==> src/rtl/alu_issue_stage.sv <==
// Decode-and-issue stage in front of the MIPS ALU: decodes one instruction into the ALU
// selectors and operands, then holds it in a two-entry main/skid buffer toward EX.
module alu_issue_stage #(
   parameter int DATA_W = 32
) (
   input  logic              in_clk,
   input  logic              in_reset,
   input  logic              in_valid,
   output logic              out_ready,
   input  logic [31:0]       in_instr,
   input  logic [DATA_W-1:0] in_rs_val,
   input  logic [DATA_W-1:0] in_rt_val,
   input  logic              in_flush,
   output logic              out_valid,
   input  logic              in_ready,
   output logic [1:0]        out_op_type_1,
   output logic [1:0]        out_op_type_2,
   output logic              out_op_type_3,
   output logic [DATA_W-1:0] out_1,
   output logic [DATA_W-1:0] out_2,
   output logic [4:0]        out_rd,
   output logic              out_ovf_chk,
   output logic              out_illegal
);

   typedef struct packed {
      logic              illegal;
      logic [1:0]        t1;
      logic [1:0]        t2;
      logic              t3;
      logic [DATA_W-1:0] op1;
      logic [DATA_W-1:0] op2;
      logic [4:0]        rd;
      logic              ovf;
   } issue_t;

   typedef enum logic [1:0] {EMPTY, ONE, TWO} buf_state_t;

   localparam logic [DATA_W-1:0] SIGN = {1'b1, {(DATA_W-1){1'b0}}};

   logic [5:0]        op;
   logic [5:0]        funct;
   logic [DATA_W-1:0] shamt;
   logic [DATA_W-1:0] imm_s;
   logic [DATA_W-1:0] imm_z;
   logic              legal;
   logic              unused_bits;
   issue_t            dec;
   issue_t            main_q;
   issue_t            skid_q;
   buf_state_t        state;
   logic              accept;
   logic              issue;

   assign op          = in_instr[31:26];
   assign funct       = in_instr[5:0];
   assign shamt       = {{(DATA_W-5){1'b0}}, in_instr[10:6]};
   assign imm_s       = {{(DATA_W-16){in_instr[15]}}, in_instr[15:0]};
   assign imm_z       = {{(DATA_W-16){1'b0}}, in_instr[15:0]};
   assign unused_bits = ^in_instr[25:22];

   // The SLT forms flip the sign bit so the ALU's unsigned compare behaves as signed.
   always_comb begin
      dec   = '0;
      legal = 1'b1;
      case (op)
         6'h00: begin
            dec.rd = in_instr[15:11];
            case (funct)
               6'h00: begin dec.op1 = in_rt_val; dec.op2 = shamt; end
               6'h02: begin dec.t2 = {1'b0, in_instr[21]}; dec.t3 = 1'b1; dec.op1 = in_rt_val; dec.op2 = shamt; end
               6'h03: begin dec.t2 = 2'b10; dec.t3 = 1'b1; dec.op1 = in_rt_val; dec.op2 = shamt; end
               6'h04: begin dec.op1 = in_rt_val; dec.op2 = in_rs_val; end
               6'h06: begin dec.t2 = {1'b0, in_instr[6]}; dec.t3 = 1'b1; dec.op1 = in_rt_val; dec.op2 = in_rs_val; end
               6'h07: begin dec.t2 = 2'b10; dec.t3 = 1'b1; dec.op1 = in_rt_val; dec.op2 = in_rs_val; end
               6'h20, 6'h21: begin dec.t1 = 2'b10; dec.ovf = ~funct[0]; dec.op1 = in_rs_val; dec.op2 = in_rt_val; end
               6'h22, 6'h23: begin dec.t1 = 2'b10; dec.t2 = 2'b01; dec.ovf = ~funct[0]; dec.op1 = in_rs_val; dec.op2 = in_rt_val; end
               6'h24: begin dec.t1 = 2'b11; dec.op1 = in_rs_val; dec.op2 = in_rt_val; end
               6'h25: begin dec.t1 = 2'b11; dec.t2 = 2'b01; dec.op1 = in_rs_val; dec.op2 = in_rt_val; end
               6'h26: begin dec.t1 = 2'b11; dec.t2 = 2'b11; dec.op1 = in_rs_val; dec.op2 = in_rt_val; end
               6'h27: begin dec.t1 = 2'b11; dec.t2 = 2'b10; dec.op1 = in_rs_val; dec.op2 = in_rt_val; end
               6'h2A: begin dec.t1 = 2'b01; dec.op1 = in_rs_val ^ SIGN; dec.op2 = in_rt_val ^ SIGN; end
               6'h2B: begin dec.t1 = 2'b01; dec.op1 = in_rs_val; dec.op2 = in_rt_val; end
               default: legal = 1'b0;
            endcase
         end
         6'h08, 6'h09: begin
            dec.rd = in_instr[20:16]; dec.t1 = 2'b10; dec.ovf = ~op[0];
            dec.op1 = in_rs_val; dec.op2 = imm_s;
         end
         6'h0A: begin dec.rd = in_instr[20:16]; dec.t1 = 2'b01; dec.op1 = in_rs_val ^ SIGN; dec.op2 = imm_s ^ SIGN; end
         6'h0B: begin dec.rd = in_instr[20:16]; dec.t1 = 2'b01; dec.op1 = in_rs_val; dec.op2 = imm_s; end
         6'h0C: begin dec.rd = in_instr[20:16]; dec.t1 = 2'b11; dec.op1 = in_rs_val; dec.op2 = imm_z; end
         6'h0D: begin dec.rd = in_instr[20:16]; dec.t1 = 2'b11; dec.t2 = 2'b01; dec.op1 = in_rs_val; dec.op2 = imm_z; end
         6'h0E: begin dec.rd = in_instr[20:16]; dec.t1 = 2'b11; dec.t2 = 2'b11; dec.op1 = in_rs_val; dec.op2 = imm_z; end
         6'h0F: begin dec.rd = in_instr[20:16]; dec.op1 = imm_z; dec.op2 = DATA_W'(16); end
         default: legal = 1'b0;
      endcase
      if (!legal) begin
         dec         = '0;
         dec.t1      = 2'b11;
         dec.illegal = 1'b1;
      end
   end

   assign accept = in_valid & out_ready;
   assign issue  = out_valid & in_ready;

   // Main register always feeds the ALU; the skid only fills when main is stalled.
   always_ff @(posedge in_clk) begin
      if (in_reset) begin
         state     <= EMPTY;
         out_valid <= 1'b0;
         out_ready <= 1'b1;
         main_q    <= '0;
         skid_q    <= '0;
      end else if (in_flush) begin
         state     <= EMPTY;
         out_valid <= 1'b0;
         out_ready <= 1'b1;
      end else begin
         case (state)
            EMPTY: begin
               if (accept) begin
                  main_q    <= dec;
                  state     <= ONE;
                  out_valid <= 1'b1;
               end
            end
            ONE: begin
               if (accept && issue) begin
                  main_q <= dec;
               end else if (accept) begin
                  skid_q    <= dec;
                  state     <= TWO;
                  out_ready <= 1'b0;
               end else if (issue) begin
                  state     <= EMPTY;
                  out_valid <= 1'b0;
               end
            end
            TWO: begin
               if (issue) begin
                  main_q    <= skid_q;
                  state     <= ONE;
                  out_ready <= 1'b1;
               end
            end
            default: begin
               state     <= EMPTY;
               out_valid <= 1'b0;
               out_ready <= 1'b1;
            end
         endcase
      end
   end

   assign out_op_type_1 = main_q.t1;
   assign out_op_type_2 = main_q.t2;
   assign out_op_type_3 = main_q.t3;
   assign out_1         = main_q.op1;
   assign out_2         = main_q.op2;
   assign out_rd        = main_q.rd;
   assign out_ovf_chk   = main_q.ovf;
   assign out_illegal   = main_q.illegal;

endmodule

==> config.mk <==
export PLATFORM = ihp-sg13g2
export DESIGN_NAME = alu_issue_stage
export DESIGN_NICKNAME = d
export VERILOG_FILES = /design/src/rtl/alu_issue_stage.sv
export SDC_FILE = /design/constraint.sdc
export NUM_CORES = 1
export LEC_CHECK = 0
export BUFFER_PORTS_ARGS = -buffer_cell sg13g2_buf_4
export CAP_MARGIN = 20
export CORE_ASPECT_RATIO = 2
export CORE_MARGIN = 24
export CORE_UTILIZATION = 60
export CTS_CLUSTER_SIZE = 4
export DETAILED_ROUTE_END_ITERATION = 6
export GPL_TIMING_DRIVEN = 0
export PLACE_DENSITY_LB_ADDON = 0.25
export SETUP_SLACK_MARGIN = 0.1
export SYNTH_ARGS = -nofsm -noshare
export SYNTH_HDL_FRONTEND = slang
export SYNTH_SLANG_ARGS = --single-unit
==> constraint.sdc <==
create_clock -name in_clk -period 3.15 [get_ports in_clk]
set_clock_uncertainty 0.05 [all_clocks]
set_input_delay 0.4725 -clock in_clk [delete_from_list [all_inputs] [get_ports in_clk]]
set_output_delay 0.4725 -clock in_clk [all_outputs]
set_load 0.02 [all_outputs]
After elaboration in Yosys (flattened, before gate mapping)
Index checks and enable logic that the tools add are counted.
Cells by class
  bitwise gates (word level): 11
  shift operators: 0
  $mul: 0
  reduce and logical (&&, ||, !) cells: 26
  equal/unequal tests: 33
  order comparisons: 0
  divide/modulo/power cells: 0
  add/sub/neg operators: 0
  multiplexer cells: 32
Operator list (number)
  one-hot mux 69 bit (5 select lines): 1
  2-to-1 mux 76 bit: 4
  one-hot mux 64 bit (4 select lines): 1
  one-hot mux 76 bit (3 select lines): 1
  == test 6 bit, second input constant: 10
  == test 6 x 4 -> 1 bit, second input constant: 8
  == test 6 x 3 -> 1 bit, second input constant: 3
  one-hot mux 2 bit (3 select lines): 3
  OR reduction 3 bit: 6
  OR reduction 16 bit: 1
  != test 2 bit, second input constant: 7
  == test 6 x 2 -> 1 bit, second input constant: 2
  logical NOT 6 bit: 2
  AND reduction 4 bit: 3
  OR reduction 4 bit: 3
  2-to-1 mux 1 bit: 11
  2-to-1 mux 2 bit: 5
  one-hot mux 2 bit (5 select lines): 1
  AND reduction 5 bit: 2
  inverter 1 bit: 9
  OR reduction 9 bit: 1
  one-hot mux 2 bit (4 select lines): 1
  OR reduction 2 bit: 4
  OR reduction 8 bit: 1
  other kinds (9): 12
Storage, ports and cells
  ROM bits: 0
  bits in latches: 0
  input bits: 101
  output and inout port bits: 78
  memory bits (writable): 0
  memories kept: 0
  word-level logic and storage cells: 121
  register bits after elaboration: 156

Longest topological paths before layout
Gate-level depths: netlist of run 1.
  word-level depth: 7
  mapped depth: 10

Least setup slack after synthesis of run 1
No wires, ideal clock.
  path kind: in2reg
  start: in in_instr[27]
  end: reg main_q (netlist bit out_1[22])
  data arrival time: 1.390 ns
  setup slack: 1.583 ns
  stages on the path: 9
  required time: 2.973 ns
  cell sequence: buf_8 > nor4_2 > and2_1 > buf_2 > a21o_1 > buf_4 > buf_2 > a221oi_1 > o21ai_1
Between the ends
  cells in the longest elaborated chain, start to end: 6
RTL lines
  start, declared: line 10  | input logic [31:0] in_instr,
  == test 6 x 4 -> 1 bit: line 66  | case (op)
  OR reduction 8 bit (no line) or OR reduction 3 bit (tied branches)
  one-hot mux 1 bit (2 select lines) or one-hot mux 69 bit (5 select lines) (tied branches): line 66
  2-to-1 mux 76 bit *: line 99  | if (!legal) begin
  2-to-1 mux 76 bit (on tied branches): line 131, 124
  one-hot mux 76 bit (3 select lines) *: line 122  | case (state)
  end signal, assigned: line 144  | main_q <= skid_q;
  end, declared: line 49  | issue_t main_q;
Mark *: on every way between the ends. The rest lies on a longest branch, timed or not. The select of a mux whose other input is x is not followed.
A chain may end at the register's enable or synchronous reset.

Worst setup path in the final report of run 1
  start: in in_instr[28]
  end: reg main_q (netlist bit out_1[18])
The elaborated chain is that of the path after synthesis.

==> results.json, run 1 <==
{
  "cts-root-buf": "buf_8",
  "min-delay-start": "out_1[16]$_SDFFE_PP0P_",
  "synth_seq_area_share": 0.441,
  "numCtsBuffers": 49,
  "drt-initial-drc-count": 1457,
  "syn_area_per_cell_sq_um": 15.1,
  "ys.warnings.count": 1,
  "start_util": 0.617,
  "firstDrtPassIters": 7,
  "grtUsageTotal": 0.154,
  "post_dp_cell_area_sq_um": 21600,
  "nets": 1728,
  "cts_max_level": 5,
  "slowest_delay_ns": 0.20,
  "slew_headroom": 0.858,
  "final.setup.tns_ns": 0,
  "die_w_um": 168,
  "nFillCells": 1118,
  "synth_cell_types": 37,
  "p_leak_nw": 488,
  "die_y_um": 288,
  "antenna_found_initial": 0,
  "multiInputGateArea_sq_um": 8280,
  "setup_violations": 0,
  "viasPerCell": 7.03,
  "hold_violations": 0,
  "status": "finished with violations",
  "post-route-period-util": 0.720,
  "route.vias.total": 11400,
  "cp_common_cell": "buf_1",
  "period_minus_slack_ns": 2.27,
  "path_cells": "buf_8, buf_1, and3_1, buf_4, nor3_1, buf_4, buf_1, a21o_1, buf_4, buf_1, buf_2, buf_1, a221oi_1, o21ai_1",
  "startpoint_type": "primary input",
  "synthCells": 1147,
  "cp-end-kind": "flop",
  "clk_pin_slew_ns": 0.03,
  "grt_max_degree": 17,
  "cts_tree": "done",
  "grt_pass1_vias": 10800,
  "worstPathMaxFanout": 8,
  "post_drt_wl_per_cell_um": 35.0,
  "fin_area_sq_um": 23200,
  "clock_latency_ns": 0.38,
  "mappedNetlistArea_sq_um": 17300,
  "drc_errors": 0,
  "grt_remaining_overflow": 0,
  "ant_nets": 0,
  "cts_setup_buffers": 0,
  "path_class": "primary input to flop",
  "final_layout_size_suffix_gt1_frac": 0.172,
  "ir_worst_vdd_mv": 5.26,
  "startpoint": "in_instr[28]",
  "violations": "fanout limit",
  "cts_resized": 0,
  "drv_fanout": 1,
  "cts_hold_buf": 0,
  "required_ns": 3.34,
  "yosysTopAreaCell": "dfrbpq_1",
  "hold_class": "flop to flop",
  "r2r_setup_slack_ns": 0.94,
  "clock_sinks": 156,
  "worstMarginPinSlew_ns": 0.356,
  "ys_ff_latch": 156,
  "io_buffers": 163,
  "drt_wl_total_um": 57100,
  "grt_pass1_wl_um": 82500,
  "cp.arrival_ns": 2.46,
  "slew_viol_final": 0,
  "max_freq_mhz": 441,
  "hpwl_um": 46400,
  "final-seq-area_sq_um": 7640,
  "nWellTaps": 0,
  "grt_setup_unrepaired": "no",
  "worst_path_max_delay_cell": "nor3_1",
  "max-cap-violations": 0,
  "power_density_nw_per_um2": 237,
  "syn_to_final_growth_pct": 33.6,
  "die-area_sq_um": 48500,
  "cts_buffer_depth": 3,
  "pin_count": 179,
  "antenna_cells": 0,
  "r2r_start": "state[1]$_SDFFE_PP0P_",
  "place_congestion": 0.594,
  "rows": 62,
  "yosys-top-cells-area": "dfrbpq_1 (44%), o21ai_1 (11%), a221oi_1 (4.3%), a21oi_1 (3.9%), nand4_1 (3.8%)",
  "synth_top_cell_area_share": 0.441,
  "core_area_sq_um": 28100
}
-- cell families after synthesis --
family	after synthesis	share of synthesized area
simple gates	395	0.208
compound gates	417	0.245
mux	19	0.0199
other cells	1	0.000418
xor+xnor	4	0.00335
flops	156	0.441
buf+inv	155	0.0821
-- cell usage in the layout (no fill, tap or decap) --
cell type and count:
nor2b_1 22, a22oi_1 42, buf_2 35, a21o_1 30, nand2_1 83, buf_8 42, xor2_1 3, nor2b_2 1
nand3b_1 18, nand2b_1 48, or2_1 2, nor2_2 4, and2_1 20, nor2_1 45, nand4_1 61, buf_1 184
buf_16 17, nor4_2 1, o21ai_1 218, a21oi_2 2, or3_1 1, xnor2_1 1, tiehi 156, inv_1 28
nor3_2 2, and4_1 2, a21oi_1 74, a221oi_1 51, mux2_1 19, nand3_1 53, dfrbpq_1 156, or4_1 3
nor4_1 4, nand2_2 1, and3_1 3, nor3_1 21, buf_4 176
-- power by group --
part / internal, W / total (W) / switching (W)
Sequential: 0.00275 / 0.00277 / 0.0000186
Clock: 0.00151 / 0.00222 / 0.000706
Combinational: 0.000199 / 0.000504 / 0.000305
Total: 0.00446 / 0.00549 / 0.00103
-- sequential cells by signal, indices dropped and copies added, names as in the netlist, 2 cells and up --
name,flops
skid_q,76
out_1,32
out_2,32
out_rd,5
out_op_type_1,2
out_op_type_2,2
state,2
-- stage by stage --
stage	power, W	hold WS [ns]	setup WS [ns]	util	instances
2_1_floorplan	0.00303	0.228	1.58	-	1302
5_1_grt	0.00560	0.239	0.825	0.824	1629
3_5_place_dp	0.00327	0.228	0.586	0.769	1575
4_1_cts	0.00545	0.235	0.976	0.824	1628
3_3_place_gp	0.00323	0.225	1.25	0.741	1465
6_report	0.00549	0.232	0.883	0.824	1629
-- synthesized netlist by cell type --
library cell / number
o21ai_1: 218
dfrbpq_1: 156
nand2_1: 83
a21oi_1: 74
buf_1: 73
nand4_1: 61
nand3_1: 53
a221oi_1: 51
nand2b_1: 48
nor2_1: 45
a22oi_1: 42
buf_2: 35
a21o_1: 30
inv_1: 24
nor2b_1: 22
nor3_1: 21
and2_1: 20
mux2_1: 19
nand3b_1: 18
buf_4: 13
buf_8: 9
nor2_2: 4
nor4_1: 4
and3_1: 3
or4_1: 3
xor2_1: 3
a21oi_2: 2
and4_1: 2
nor3_2: 2
or2_1: 2
buf_16: 1
nand2_2: 1
nor2b_2: 1
nor4_2: 1
or3_1: 1
tiehi: 1
xnor2_1: 1
-- final timing paths --
kind | to | depth (start not counted)
worst max-delay path | out_1[18]$_SDFFE_PP0P_ | 14
worst min-delay path | out_1[16]$_SDFFE_PP0P_ | 2
worst max register to register | out_op_type_1[0]$_SDFFE_PP0P_ | 11
worst min register to register | out_1[16]$_SDFFE_PP0P_ | 2
-- per-layer routing --
metal | global-route usage | wire length [um] | vias to the layer above
Metal1 | - | - | 5135
Metal2 | 0.375 | 23900 | 5092
Metal3 | 0.197 | 21100 | 1182
Metal4 | 0.0715 | 12000 | 40
Metal5 | 0 | 113 | -
-- worst max-delay path: cells and delay by family --
family                 cells  cell delay, ns
and+or+nand+nor            2            0.33
AOI/OAI and AO/OA          3            0.36
buffers and inverters      9            1.29
-- cell type report --
class | instances | area share
buffer | 131 | 0.0558
timing repair buffer | 274 | 0.137
multi-input combinational | 835 | 0.357
clock buffer | 49 | 0.0649
sequential | 156 | 0.330
clock inverter | 4 | 0.000940
inverter | 24 | 0.00564
tie | 156 | 0.0489
No activity file was read; power rests on OpenSTA's default activity.
==> run 2, diff against run 1 <==
Settings changed: CORE_UTILIZATION 60 to 58.
Clock period 3.15 ns to 2.2 ns, I/O delays scaled along.
==> run 2 against run 1 <==
The run still ends with fanout limit unresolved. Count of clock-buffer cells in the layout did not move. First-iteration DRC count decreased by 0.69%. Register-to-register slack worse by 0.73 ns. Design area grew 0.23%. Sequential share of layout area shrank 0.075 points. Die area up 2.7%. Clock power up 42%. Via count decreased by 0.62%. Global-route usage is 0.40 points lower. Combinational power rose by 42%. Utilization shrank 3.7 points.
==> results.json, run 2 (synthesis results as in run 1) <==
{
  "cts_max_level": 5,
  "route.vias.total": 11400,
  "max-cap-violations": 0,
  "post_dp_cell_area_sq_um": 21600,
  "clock_latency_ns": 0.38,
  "max_freq_mhz": 489,
  "cp.arrival_ns": 2.22,
  "grt_remaining_overflow": 0,
  "top_layer": "Metal5",
  "drc_errors": 0,
  "grt_pass1_wl_um": 80700,
  "final_layout_size_suffix_gt1_frac": 0.176,
  "whs_ns": 0.139,
  "required_ns": 2.37,
  "syn_to_final_growth_pct": 33.9,
  "path_cells": "buf_4, buf_1, nand2b_1, buf_4, a21oi_1, buf_2, buf_1, buf_4, buf_1, a22oi_1, nand2b_1, a221oi_1",
  "metal3_length_um": 20800,
  "final.setup.tns_ns": 0,
  "drv_fanout": 1,
  "post_drt_wl_per_cell_um": 34.8,
  "ant_nets": 0,
  "status": "finished with violations",
  "die_y_um": 293,
  "power_density_nw_per_um2": 337,
  "viasPerCell": 6.96,
  "dp.cells": 1575,
  "violations": "fanout limit",
  "die_w_um": 170,
  "hold_class": "primary input to flop",
  "pin_count": 179,
  "antenna_found_initial": 0,
  "firstDrtPassIters": 5,
  "grt_max_degree": 17,
  "cts_buffer_depth": 3,
  "clk_pin_slew_ns": 0.03,
  "grt_pass1_vias": 10400,
  "hold_violations": 0,
  "start_util": 0.588,
  "startpoint_type": "primary input",
  "slowest_delay_ns": 0.23,
  "nWellTaps": 0,
  "post-route-period-util": 0.929,
  "most-common-layout-cells": "o21ai_1 (218), buf_1 (183), buf_4 (177), dfrbpq_1 (156), tiehi (156)",
  "cts_tree": "done",
  "ir_worst_vdd_mv": 8.50,
  "final_cells": 1634,
  "fin_area_sq_um": 23200,
  "drt-initial-drc-count": 1447,
  "io_buffers": 163,
  "slew_headroom": 0.851,
  "period_minus_slack_ns": 2.04,
  "rows": 64,
  "slew_viol_final": 0,
  "hpwl_um": 46600,
  "die-area_sq_um": 49800,
  "nets": 1733,
  "p_leak_nw": 568,
  "final_common_cell": "o21ai_1",
  "worst_path_max_delay_cell": "buf_1",
  "final_util": 0.787,
  "regMostFlops": "skid_q",
  "core_area_sq_um": 29500,
  "clock_sinks": 156,
  "path_class": "primary input to flop",
  "cp-end-kind": "flop",
  "worstPathMaxFanout": 8,
  "grtUsageTotal": 0.150,
  "cts_hold_buf": 0,
  "numCtsBuffers": 49,
  "cts-root-buf": "buf_8",
  "setup_violations": 0,
  "worstMarginPinSlew_ns": 0.375,
  "largest_reg_flops": 76,
  "antenna_cells": 0,
  "wl_metal4_um": 11400,
  "drt-metal2-wl_um": 24500,
  "grt_setup_unrepaired": "no",
  "place_congestion": 0.624,
  "drt_wl_total_um": 56800
}
## run 2: cell count changes in the layout (fill, tap and decap cells not counted), sizes merged
cell  change
buf       +5
## run 2: layer usage
metal,GRT usage,vias up
Metal4,0.0623,41
Metal3,0.190,1114
Metal5,0,-
Metal2,0.376,5092
Metal1,-,5131
## run 2: critical path: cells and delay by family
kind / cells / cell delay, ns
AND/OR/NAND/NOR: 2 / 0.23
buffers and inverters: 7 / 1.13
AO/OA/AOI/OAI: 3 / 0.51
## run 2: what timing repair did
action	CTS	global route
setup endpoints to repair	0	45
setup buffers	0	5
resized for setup	0	4
## run 2: final timing paths
check                                             from                       to  slack [ns]  cells after the start
worst max-delay path                       in_instr[1]   out_2[28]$_SDFFE_PP0P_        0.16                     12
worst min-delay path                     in_rs_val[29]  skid_q[67]$_SDFFE_PP0P_        0.14                      3
worst max register to register   state[1]$_SDFFE_PP0P_    out_2[2]$_SDFFE_PP0P_        0.21                     12
worst min register to register  out_1[20]$_SDFFE_PP0P_   out_1[20]$_SDFFE_PP0P_        0.23                      2
## run 2: area by class of cell
class | instances | area, sq um
Buffer | 131 | 1290
Multi-Input combinational cell | 835 | 8280
Clock buffer | 49 | 1500
Inverter | 24 | 131
Sequential cell | 156 | 7640
Tie cell | 156 | 1130
Fill cell | 1239 | 6270
Timing Repair Buffer | 279 | 3220
Clock inverter | 4 | 21.8
## run 2: power by group
| group | total (W) | switching (W) | internal [W] |
|---|---|---|---|
| combinational | 0.000717 | 0.000431 | 0.000286 |
| clock | 0.00316 | 0.000997 | 0.00216 |
| sequential | 0.00396 | 0.0000270 | 0.00393 |
## run 2: metrics by stage
step | setup WS (ns) | power (W)
final | 0.156 | 0.00784
after global routing | 0.106 | 0.00802
after global placement | 0.435 | 0.00462
after detailed placement | -0.202 | 0.00468
after floorplan | 0.775 | 0.00434
after CTS | 0.136 | 0.00781
==> run 3, diff against run 2 <==
Settings changed: CORE_MARGIN 24 to not set, GPL_TIMING_DRIVEN 0 to not set.
==> run 3 against run 2 <==
The run still ends with fanout limit unresolved. Hold slack worse by 0.058 ns. Design area down 3.0%. Non-clock buffer count down 68. Critical endpoint is now skid_q[49]$_SDFFE_PP0P_. Largest cell class unchanged. Largest power group unchanged. Highest routed layer unchanged.
==> results.json, run 3 (synthesis results as in run 1) <==
{
  "final_layout_size_suffix_gt1_frac": 0.164,
  "firstDrtPassIters": 5,
  "antenna_found_initial": 0,
  "crit_path_end": "skid_q[49]$_SDFFE_PP0P_",
  "max_freq_mhz": 549,
  "p_leak_nw": 590,
  "violations": "fanout limit",
  "ant_nets": 0,
  "cts-root-buf": "buf_8",
  "ir_worst_vdd_mv": 12.0,
  "cp.arrival_ns": 2.01,
  "clock_sinks": 156,
  "io_buffers": 174,
  "startpoint": "state[1]$_SDFFE_PP0P_",
  "place_congestion": 0.600,
  "clock_latency_ns": 0.37,
  "dp.cells": 1513,
  "core_area_sq_um": 29500,
  "timing.final.ws_setup_ns": 0.379,
  "period_minus_slack_ns": 1.82,
  "final_common_cell": "o21ai_1",
  "pin_count": 179,
  "required_ns": 2.39,
  "whs_ns": 0.0810,
  "path_class": "flop to flop",
  "grt_use_metal3": 0.182,
  "startpoint_type": "flop",
  "die-area_sq_um": 44000,
  "regMostFlops": "skid_q",
  "max-cap-violations": 0,
  "cts_hold_buf": 0,
  "route.vias.total": 10500,
  "hold_class": "primary input to flop",
  "cts_resized": 0,
  "worstMarginPinSlew_ns": 0.480,
  "numCtsBuffers": 49,
  "rows": 64,
  "cts_buffer_depth": 3,
  "cts_tree": "done",
  "grt_remaining_overflow": 0,
  "post-route-period-util": 0.828,
  "nWellTaps": 0,
  "start_util": 0.588,
  "grt_pass1_wl_um": 70200,
  "final.setup.tns_ns": 0,
  "post-place-ws_ns": 0.301,
  "cts_setup_buffers": 0,
  "grtUsageTotal": 0.142,
  "grt_max_degree": 17,
  "worstPathMaxFanout": 8,
  "status": "finished with violations",
  "most-common-layout-cells": "o21ai_1 (218), buf_4 (177), dfrbpq_1 (156), tiehi (156), buf_1 (145)",
  "r2r_setup_slack_ns": 0.38,
  "metal4_usage": 0.0338,
  "grt_pass1_vias": 9845,
  "drv_fanout": 1,
  "reg2reg_depth": 9,
  "drt-initial-drc-count": 1078,
  "drc_errors": 0,
  "multiInputGateArea_sq_um": 8280,
  "nFillCells": 1320,
  "drt_wl_total_um": 46400,
  "syn_to_final_growth_pct": 29.8,
  "viasPerCell": 6.68,
  "cp-end-kind": "flop",
  "r2r_start": "state[1]$_SDFFE_PP0P_",
  "final-seq-area_sq_um": 7640,
  "grt_setup_unrepaired": "no",
  "largest_reg_flops": 76,
  "clk_pin_slew_ns": 0.03,
  "grt_util_metal2": 0.374,
  "hpwl_um": 37100,
  "r2r-end": "skid_q[49]$_SDFFE_PP0P_",
  "nets": 1665,
  "power_density_nw_per_um2": 344,
  "die_w_um": 157,
  "hold_violations": 0,
  "die_y_um": 280,
  "setup_violations": 0,
  "post_drt_wl_per_cell_um": 29.6,
  "slew_viol_final": 0,
  "cts_max_level": 5,
  "slew_headroom": 0.809,
  "grt_busiest_layer": "Metal2",
  "final_cells": 1566,
  "antenna_cells": 0
}
==> run 3: critical path, stage by stage, from the launching register on <==
cell	delay, ns
dfrbpq_1	0.18
buf_1	0.14
nor2_1	0.17
nand2_2	0.16
nor2_1	0.13
buf_1	0.22
buf_1	0.23
buf_1	0.23
o21ai_1	0.10
nor2_1	0.08
==> run 3: stage by stage <==
| step | cell area, sq um | power, W | utilization |
|---|---|---|---|
| CTS | 22500 | 0.00775 | 0.764 |
| floorplan | 18500 | 0.00434 | - |
| detailed placement | 21000 | 0.00461 | 0.712 |
| finish | 22500 | 0.00775 | 0.764 |
| global route | 22500 | 0.00794 | 0.764 |
| global placement | 21000 | 0.00460 | 0.712 |
==> run 3: how the worst min path moves through the flow <==
stage / endpoint / slack [ns] / cells after the start / start
floorplan: skid_q[74]$_SDFFE_PP0P_ / 0.23 / 2 / skid_q[74]$_SDFFE_PP0P_
global route: out_2[30]$_SDFFE_PP0P_ / 0.06 / 2 / in_reset
detailed placement: out_1[24]$_SDFFE_PP0P_ / 0.23 / 2 / out_1[24]$_SDFFE_PP0P_
finish: out_2[30]$_SDFFE_PP0P_ / 0.08 / 2 / in_reset
CTS: out_2[30]$_SDFFE_PP0P_ / 0.07 / 2 / in_reset
global placement: out_1[27]$_SDFFE_PP0P_ / 0.22 / 2 / out_1[27]$_SDFFE_PP0P_
==> run 3: report_power, final <==
group / internal (W) / switching, W
clock network: 0.00216 / 0.000994
logic: 0.000261 / 0.000375
registers: 0.00393 / 0.0000281
==> run 3: layer usage <==
metal | vias to the layer above | wire length (um)
Metal3 | 732 | 17500
Metal2 | 4726 | 22700
Metal4 | 9 | 6180
Metal1 | 4987 | -
Metal5 | - | 36
==> run 3: final cells by class <==
| cell class | count | share of cell area |
|---|---|---|
| clock inverters | 4 | 0.000967 |
| multi-input cells | 835 | 0.367 |
| clock buffers | 49 | 0.0668 |
| repair buffers | 342 | 0.169 |
| flip-flops and latches | 156 | 0.339 |
| tie cells | 156 | 0.0503 |
| inverters | 24 | 0.00580 |
